$ cat src/rtl/alu_seq_param.sv
// Multi-cycle unsigned ALU: add, sub, shift-add multiply and restoring 2W/W divide.
// Operands arrive serially after a _begin strobe; results leave as one or two registered words.
module alu_seq_param #(
  parameter int unsigned WIDTH = 8
) (
  input  logic             clk,
  input  logic             rst,
  input  logic             _begin,
  input  logic [1:0]       op,
  input  logic [WIDTH-1:0] in,
  output logic [WIDTH-1:0] out,
  output logic [3:0]       flags,
  output logic             valid,
  output logic             _end,
  output logic             busy
);

  localparam int unsigned W  = WIDTH;
  localparam int unsigned CW = $clog2(WIDTH);

  localparam logic [1:0] OP_ADD = 2'b00;
  localparam logic [1:0] OP_SUB = 2'b01;
  localparam logic [1:0] OP_MUL = 2'b10;
  localparam logic [1:0] OP_DIV = 2'b11;

  typedef enum logic [2:0] {
    S_IDLE = 3'd0,
    S_LD_A = 3'd1,
    S_LD_B = 3'd2,
    S_LD_C = 3'd3,
    S_CALC = 3'd4,
    S_OUT1 = 3'd5,
    S_OUT2 = 3'd6
  } state_t;

  state_t        state_q, state_d;
  logic [1:0]    op_q, op_d;
  logic [W-1:0]  a_q, a_d;
  logic [W-1:0]  hi_q, hi_d;
  logic [W-1:0]  lo_q, lo_d;
  logic [W-1:0]  d_q, d_d;
  logic [CW-1:0] cnt_q, cnt_d;
  logic [W-1:0]  word2_q, word2_d;
  logic [W-1:0]  out_q, out_d;
  logic [3:0]    flags_q, flags_d;
  logic          valid_q, valid_d;
  logic          end_q, end_d;
  logic          busy_q, busy_d;

  // Single-cycle add/sub results with carry/borrow in the top bit
  logic [W:0]   add_res, sub_res;
  logic         add_ovf, sub_ovf;
  // One shift-add multiply step: {hi,lo} accumulates product, lo holds remaining multiplier bits
  logic [W:0]   mul_sum;
  logic [W-1:0] mul_hi, mul_lo;
  // One restoring-divide step: hi holds the partial remainder, lo shifts dividend out / quotient in
  logic [W:0]   div_sh, div_diff;
  logic         div_ge, div_err;
  logic [W-1:0] div_rem, div_quo;
  logic         last_step;

  assign add_res  = {1'b0, a_q} + {1'b0, lo_q};
  assign sub_res  = {1'b0, a_q} - {1'b0, lo_q};
  assign add_ovf  = (a_q[W-1] == lo_q[W-1]) && (add_res[W-1] != a_q[W-1]);
  assign sub_ovf  = (a_q[W-1] != lo_q[W-1]) && (sub_res[W-1] != a_q[W-1]);

  assign mul_sum  = {1'b0, hi_q} + (lo_q[0] ? {1'b0, a_q} : {(W+1){1'b0}});
  assign mul_hi   = mul_sum[W:1];
  assign mul_lo   = {mul_sum[0], lo_q[W-1:1]};

  assign div_sh   = {hi_q, lo_q[W-1]};
  assign div_diff = div_sh - {1'b0, d_q};
  assign div_ge   = (div_sh >= {1'b0, d_q});
  assign div_rem  = div_ge ? div_diff[W-1:0] : div_sh[W-1:0];
  assign div_quo  = {lo_q[W-2:0], div_ge};
  // Quotient cannot fit in W bits when the high dividend word reaches the divisor (covers D==0)
  assign div_err  = (hi_q >= d_q);

  assign last_step = (cnt_q == CW'(W - 1));

  always_comb begin
    state_d = state_q;
    op_d    = op_q;
    a_d     = a_q;
    hi_d    = hi_q;
    lo_d    = lo_q;
    d_d     = d_q;
    cnt_d   = cnt_q;
    word2_d = word2_q;
    out_d   = '0;
    flags_d = '0;
    valid_d = 1'b0;
    end_d   = 1'b0;

    case (state_q)
      S_IDLE: begin
        if (_begin) begin
          op_d    = op;
          state_d = S_LD_A;
        end
      end
      S_LD_A: begin
        a_d     = in;
        hi_d    = in;
        state_d = S_LD_B;
      end
      S_LD_B: begin
        lo_d  = in;
        cnt_d = '0;
        if (op_q == OP_DIV) begin
          state_d = S_LD_C;
        end else begin
          if (op_q == OP_MUL) hi_d = '0;
          state_d = S_CALC;
        end
      end
      S_LD_C: begin
        d_d     = in;
        state_d = S_CALC;
      end
      S_CALC: begin
        case (op_q)
          OP_ADD: begin
            out_d   = add_res[W-1:0];
            flags_d = {1'b0, add_ovf, add_res[W], (add_res[W-1:0] == '0)};
            valid_d = 1'b1;
            end_d   = 1'b1;
            state_d = S_OUT1;
          end
          OP_SUB: begin
            out_d   = sub_res[W-1:0];
            flags_d = {1'b0, sub_ovf, sub_res[W], (sub_res[W-1:0] == '0)};
            valid_d = 1'b1;
            end_d   = 1'b1;
            state_d = S_OUT1;
          end
          OP_MUL: begin
            hi_d  = mul_hi;
            lo_d  = mul_lo;
            cnt_d = cnt_q + CW'(1);
            if (last_step) begin
              out_d   = mul_hi;
              word2_d = mul_lo;
              flags_d = {3'b000, ({mul_hi, mul_lo} == '0)};
              valid_d = 1'b1;
              state_d = S_OUT1;
            end
          end
          default: begin
            if ((cnt_q == '0) && div_err) begin
              out_d   = '1;
              word2_d = '0;
              flags_d = 4'b1000;
              valid_d = 1'b1;
              state_d = S_OUT1;
            end else begin
              hi_d  = div_rem;
              lo_d  = div_quo;
              cnt_d = cnt_q + CW'(1);
              if (last_step) begin
                out_d   = div_quo;
                word2_d = div_rem;
                flags_d = {3'b000, (div_quo == '0)};
                valid_d = 1'b1;
                state_d = S_OUT1;
              end
            end
          end
        endcase
      end
      S_OUT1: begin
        if (op_q[1]) begin
          out_d   = word2_q;
          flags_d = flags_q;
          valid_d = 1'b1;
          end_d   = 1'b1;
          state_d = S_OUT2;
        end else begin
          state_d = S_IDLE;
        end
      end
      S_OUT2: begin
        state_d = S_IDLE;
      end
      default: begin
        state_d = S_IDLE;
      end
    endcase

    busy_d = (state_d != S_IDLE);
  end

  always_ff @(posedge clk or negedge rst) begin
    if (!rst) begin
      state_q <= S_IDLE;
      op_q    <= '0;
      a_q     <= '0;
      hi_q    <= '0;
      lo_q    <= '0;
      d_q     <= '0;
      cnt_q   <= '0;
      word2_q <= '0;
      out_q   <= '0;
      flags_q <= '0;
      valid_q <= 1'b0;
      end_q   <= 1'b0;
      busy_q  <= 1'b0;
    end else begin
      state_q <= state_d;
      op_q    <= op_d;
      a_q     <= a_d;
      hi_q    <= hi_d;
      lo_q    <= lo_d;
      d_q     <= d_d;
      cnt_q   <= cnt_d;
      word2_q <= word2_d;
      out_q   <= out_d;
      flags_q <= flags_d;
      valid_q <= valid_d;
      end_q   <= end_d;
      busy_q  <= busy_d;
    end
  end

  assign out   = out_q;
  assign flags = flags_q;
  assign valid = valid_q;
  assign _end  = end_q;
  assign busy  = busy_q;

endmodule

$ cat config.mk
export PLATFORM = ihp-sg13g2
export DESIGN_NAME = alu_seq_param
export DESIGN_NICKNAME = d
export VERILOG_FILES = /design/src/rtl/alu_seq_param.sv
export SDC_FILE = /design/constraint.sdc
export NUM_CORES = 1
export LEC_CHECK = 0
export ABC_CLOCK_PERIOD_IN_PS = 2040
export BUFFER_PORTS_ARGS = -buffer_cell sg13g2_buf_4
export CAP_MARGIN = 20
export CORE_MARGIN = 24
export CORE_UTILIZATION = 50
export DETAILED_ROUTE_END_ITERATION = 10
export PLACE_DENSITY = 0.8
export SLEW_MARGIN = 40
export SYNTH_ARGS = -nofsm -noshare
export SYNTH_HDL_FRONTEND = slang
export SYNTH_SLANG_ARGS = --single-unit
$ cat constraint.sdc
create_clock -name clk -period 2.04 [get_ports clk]
set_clock_uncertainty 0.05 [all_clocks]
set_input_delay 0.204 -clock clk [delete_from_list [all_inputs] [get_ports clk]]
set_output_delay 0.204 -clock clk [all_outputs]
set_load 0.1 [all_outputs]
==> flow_metrics.tcl <==
set metrics [dict create \
    wire_per_inst_um 28.9 \
    multiInputGateArea_mm2 0.00589 \
    well_tap_count 0 \
    grt_pass1_wl_mm 36.5 \
    critical_path_source_type "flip-flop" \
    final_min_period_over_clock_period_pct 96.2 \
    fill_cells 1015 \
    timing_worst_setup_path_type "flip-flop to flip-flop" \
    gpl.final_weighted_congestion 0.516 \
    syn2layout_area_growth_pct 13.8 \
    dieWidth_um 187 \
    place.detailed.hpwl_mm 18.4 \
    io_buffers 27 \
    postCtsHoldBufs 0 \
    critPathBufInv 2 \
    rr_startpoint "d_q[0]$_DFFE_PN0P_" \
    setup-violations-final 0 \
    grt_antenna_before_repair 0 \
    setup-tns-final_ns 0 \
    yosys_register_bits 63 \
    pin_count 28 \
    ctsLongestPathBuffers 2 \
    timing.critical_path.fanout_max 8 \
    netlist-cell-type-count 32 \
    initialDrtViolationCount 541 \
    seq_area_frac_synth_pct 32.0 \
    final_nets 821 \
    synth.net_count 751 \
    total_power_mw 10.1 \
    ir_drop_v 0.0108 \
    row_count 36 \
    timing.rr.end "hi_q[1]$_DFFE_PN0P_" \
    final.min_clock_period_ns 1.96 \
    crit_path_start "d_q[0]$_DFFE_PN0P_" \
    globalRoute.totalOverflow 0 \
    dieHeight_um 187 \
    timing_max_transition_violations_final 0 \
    outcome "finished, violations left" \
    crit_top_cell "sg13g2_o21ai_1" \
    instance_count_on_the_critical_path 11 \
    tightest_slew_ns 0.579 \
    routed_vias 5889 \
    start_util_pct 51.1 \
    cp-endpoint "hi_q[1]$_DFFE_PN0P_" \
    drtPass1Iterations 5 \
    tritoncts_num_sinks 63 \
    fanout_violations 1 \
    drcViolationCount 0 \
    ant_nets 0 \
    post_synth_inst_count 738 \
    final_cell_mix "sg13g2_nand2_1, sg13g2_o21ai_1, sg13g2_buf_1, sg13g2_dfrbpq_1, sg13g2_nor2_1" \
    rr_worst_depth 11 \
    yosysWarnings 1 \
    cp_top_delay_family "compound AO/OA/AOI/OAI gates" \
    leakage_nw 562 \
    ordered_list_of_cells_on_the_worst_path "nor2b_2 -> a21oi_2 -> o21ai_1 -> a221oi_1 -> nor4_2 -> nor3_2 -> buf_8 -> buf_1 -> mux2_1 -> a21oi_1 -> o21ai_1" \
    sequential_cell_area_mm2 0.00309 \
    tritoncts.num_buffers 17 \
    antenna-diode-count 0 \
    dominantRegCellSynth "sg13g2_dfrbpq_1" \
    area_inside_the_core_boundary_mm2 0.0189 \
    critPathMaxStageDelay_ns 0.26 \
    h-tree-depth 4 \
    max_cap_violations 0 \
    cts.root.buffer_cell "sg13g2_buf_8" \
    timing.critical_path.slowest_stage_cell "sg13g2_nor4_2" \
    cts_tree "built" \
    detail_route.vias_per_cell 7.30 \
    fmax_mhz 510 \
    per_instance_average_area_after_synthesis_um2 13.1 \
    clkSlewWorstSetupHoldPaths_ns 0.03 \
    grt_start_max_net_pins 17 \
    first_global_vias 5490 \
    global_route.usage.total_pct 9.19 \
    hp-class "primary input to flip-flop" \
    hold_viol 0 \
    crit_required_ns 2.15 \
    violations "fanout limit" \
    pd_cells_mw_per_mm2 917 \
    max_slew_margin_pct 76.9 \
    routed_wl_mm 23.3 \
    insertion_delay_ns 0.30 \
    full_die_area_mm2 0.0350 \
    layout_commonest_cell "sg13g2_nand2_1" \
    critical_path_arrival_ns 2.08 \
    drive_gt1_share_pct 8.55 \
    syn_area_mm2 0.00965 \
    setup.worst_path.end_class "flip-flop" \
    ff2ff_setup_slack_ns 0.08 \
]
## timing repair
action,in CTS,in global routing
setup buffers,0,10
gates resized for setup,0,6
setup endpoints to repair,0,18
## registers in the layout (all words and copies together), names as in the netlist
| signal | count |
|---|---|
| cnt_q | 3 |
| busy | 1 |
| hi_q | 8 |
| op_q | 2 |
| state_q | 3 |
| d_q | 8 |
| _end | 1 |
| word2_q | 8 |
| valid | 1 |
| a_q | 8 |
| lo_q | 8 |
| out | 8 |
| flags | 4 |
## through the flow
step	std cells	hold WS [ns]	worst slack [ns]	instance area, um2	utilization (%)
final	807	0.0414	0.0779	11000	58.2
after global routing	807	0.0303	-0.0621	11000	58.2
after CTS	797	0.0340	0.0352	10900	57.5
after detailed placement	779	0.236	0.0656	10100	53.5
after global placement	779	0.232	0.106	10100	53.5
after floorplan	738	0.212	0.372	9650	-
## kinds of logic after synthesis
group	Yosys count	share of synthesized area, %
DFF	63	32.0
buffers and inverters	97	7.31
AOI/OAI and AO/OA	198	21.0
xor gates and xnor gates	31	4.66
muxes	40	7.52
and+or+nand+nor	309	27.5
## per-layer routing
| metal | up-vias | GRT usage, % | routed length [um] |
|---|---|---|---|
| Metal5 | - | 0 | 151 |
| Metal4 | 21 | 0.899 | 2420 |
| Metal3 | 432 | 13.5 | 9820 |
| Metal2 | 2707 | 23.6 | 10900 |
| Metal1 | 2729 | - | - |
## power by group
| part | switching (mW) | internal [mW] | total, mW |
|---|---|---|---|
| logic | 3.41 | 2.16 | 5.57 |
| clock network | 0.454 | 1.17 | 1.63 |
| registers | 0.439 | 2.45 | 2.89 |
| total | 4.30 | 5.78 | 10.1 |
## worst register-to-register path, delay by kind of cell (launching register included)
family | cells | stage delay, ns
buffers and inverters | 2 | 0.17
and+or+nand+nor | 3 | 0.52
DFF | 1 | 0.23
AOI/OAI and AO/OA | 5 | 0.73
muxes | 1 | 0.13
## final cells by class
type	instances	share of cell area, %
clock buffers	17	6.82
clock inverters	1	0.0495
inverters	31	1.54
multi-input cells	578	53.6
flip-flops and latches	63	28.1
repair buffers	117	9.89
## how the worst min path moves through the flow
stage / start / depth (start not counted) / slack (ns) / to
2_1_floorplan: word2_q[3]$_DFFE_PN0P_ / 2 / 0.21 / out[3]$_DFF_PN0_
3_3_place_gp: word2_q[6]$_DFFE_PN0P_ / 2 / 0.23 / out[6]$_DFF_PN0_
3_5_place_dp: word2_q[3]$_DFFE_PN0P_ / 2 / 0.24 / out[3]$_DFF_PN0_
4_1_cts: _begin / 3 / 0.03 / busy$_DFF_PN0_
5_1_grt: in[5] / 3 / 0.03 / a_q[5]$_DFFE_PN0P_
6_report: _begin / 3 / 0.04 / busy$_DFF_PN0_
## synth_stat cells, types with 11 or more instances
cell	count	area, um2
sg13g2_a221oi_1	23	334
sg13g2_nor2b_1	14	127
sg13g2_xor2_1	12	174
sg13g2_and2_1	20	181
sg13g2_nor3_1	23	209
sg13g2_a22oi_1	13	141
sg13g2_nor4_1	12	131
sg13g2_buf_1	51	370
sg13g2_nand2_1	97	704
sg13g2_mux2_1	40	726
sg13g2_inv_1	31	169
sg13g2_a21oi_1	54	490
sg13g2_a21o_1	18	229
sg13g2_nand2b_1	25	227
sg13g2_buf_2	11	99.8
sg13g2_o21ai_1	86	780
sg13g2_dfrbpq_1	63	3090
sg13g2_or2_1	17	154
sg13g2_xnor2_1	19	276
sg13g2_nand3_1	14	127
sg13g2_nor2_1	58	421
Note: power is estimated with default switching activity, not from simulation.
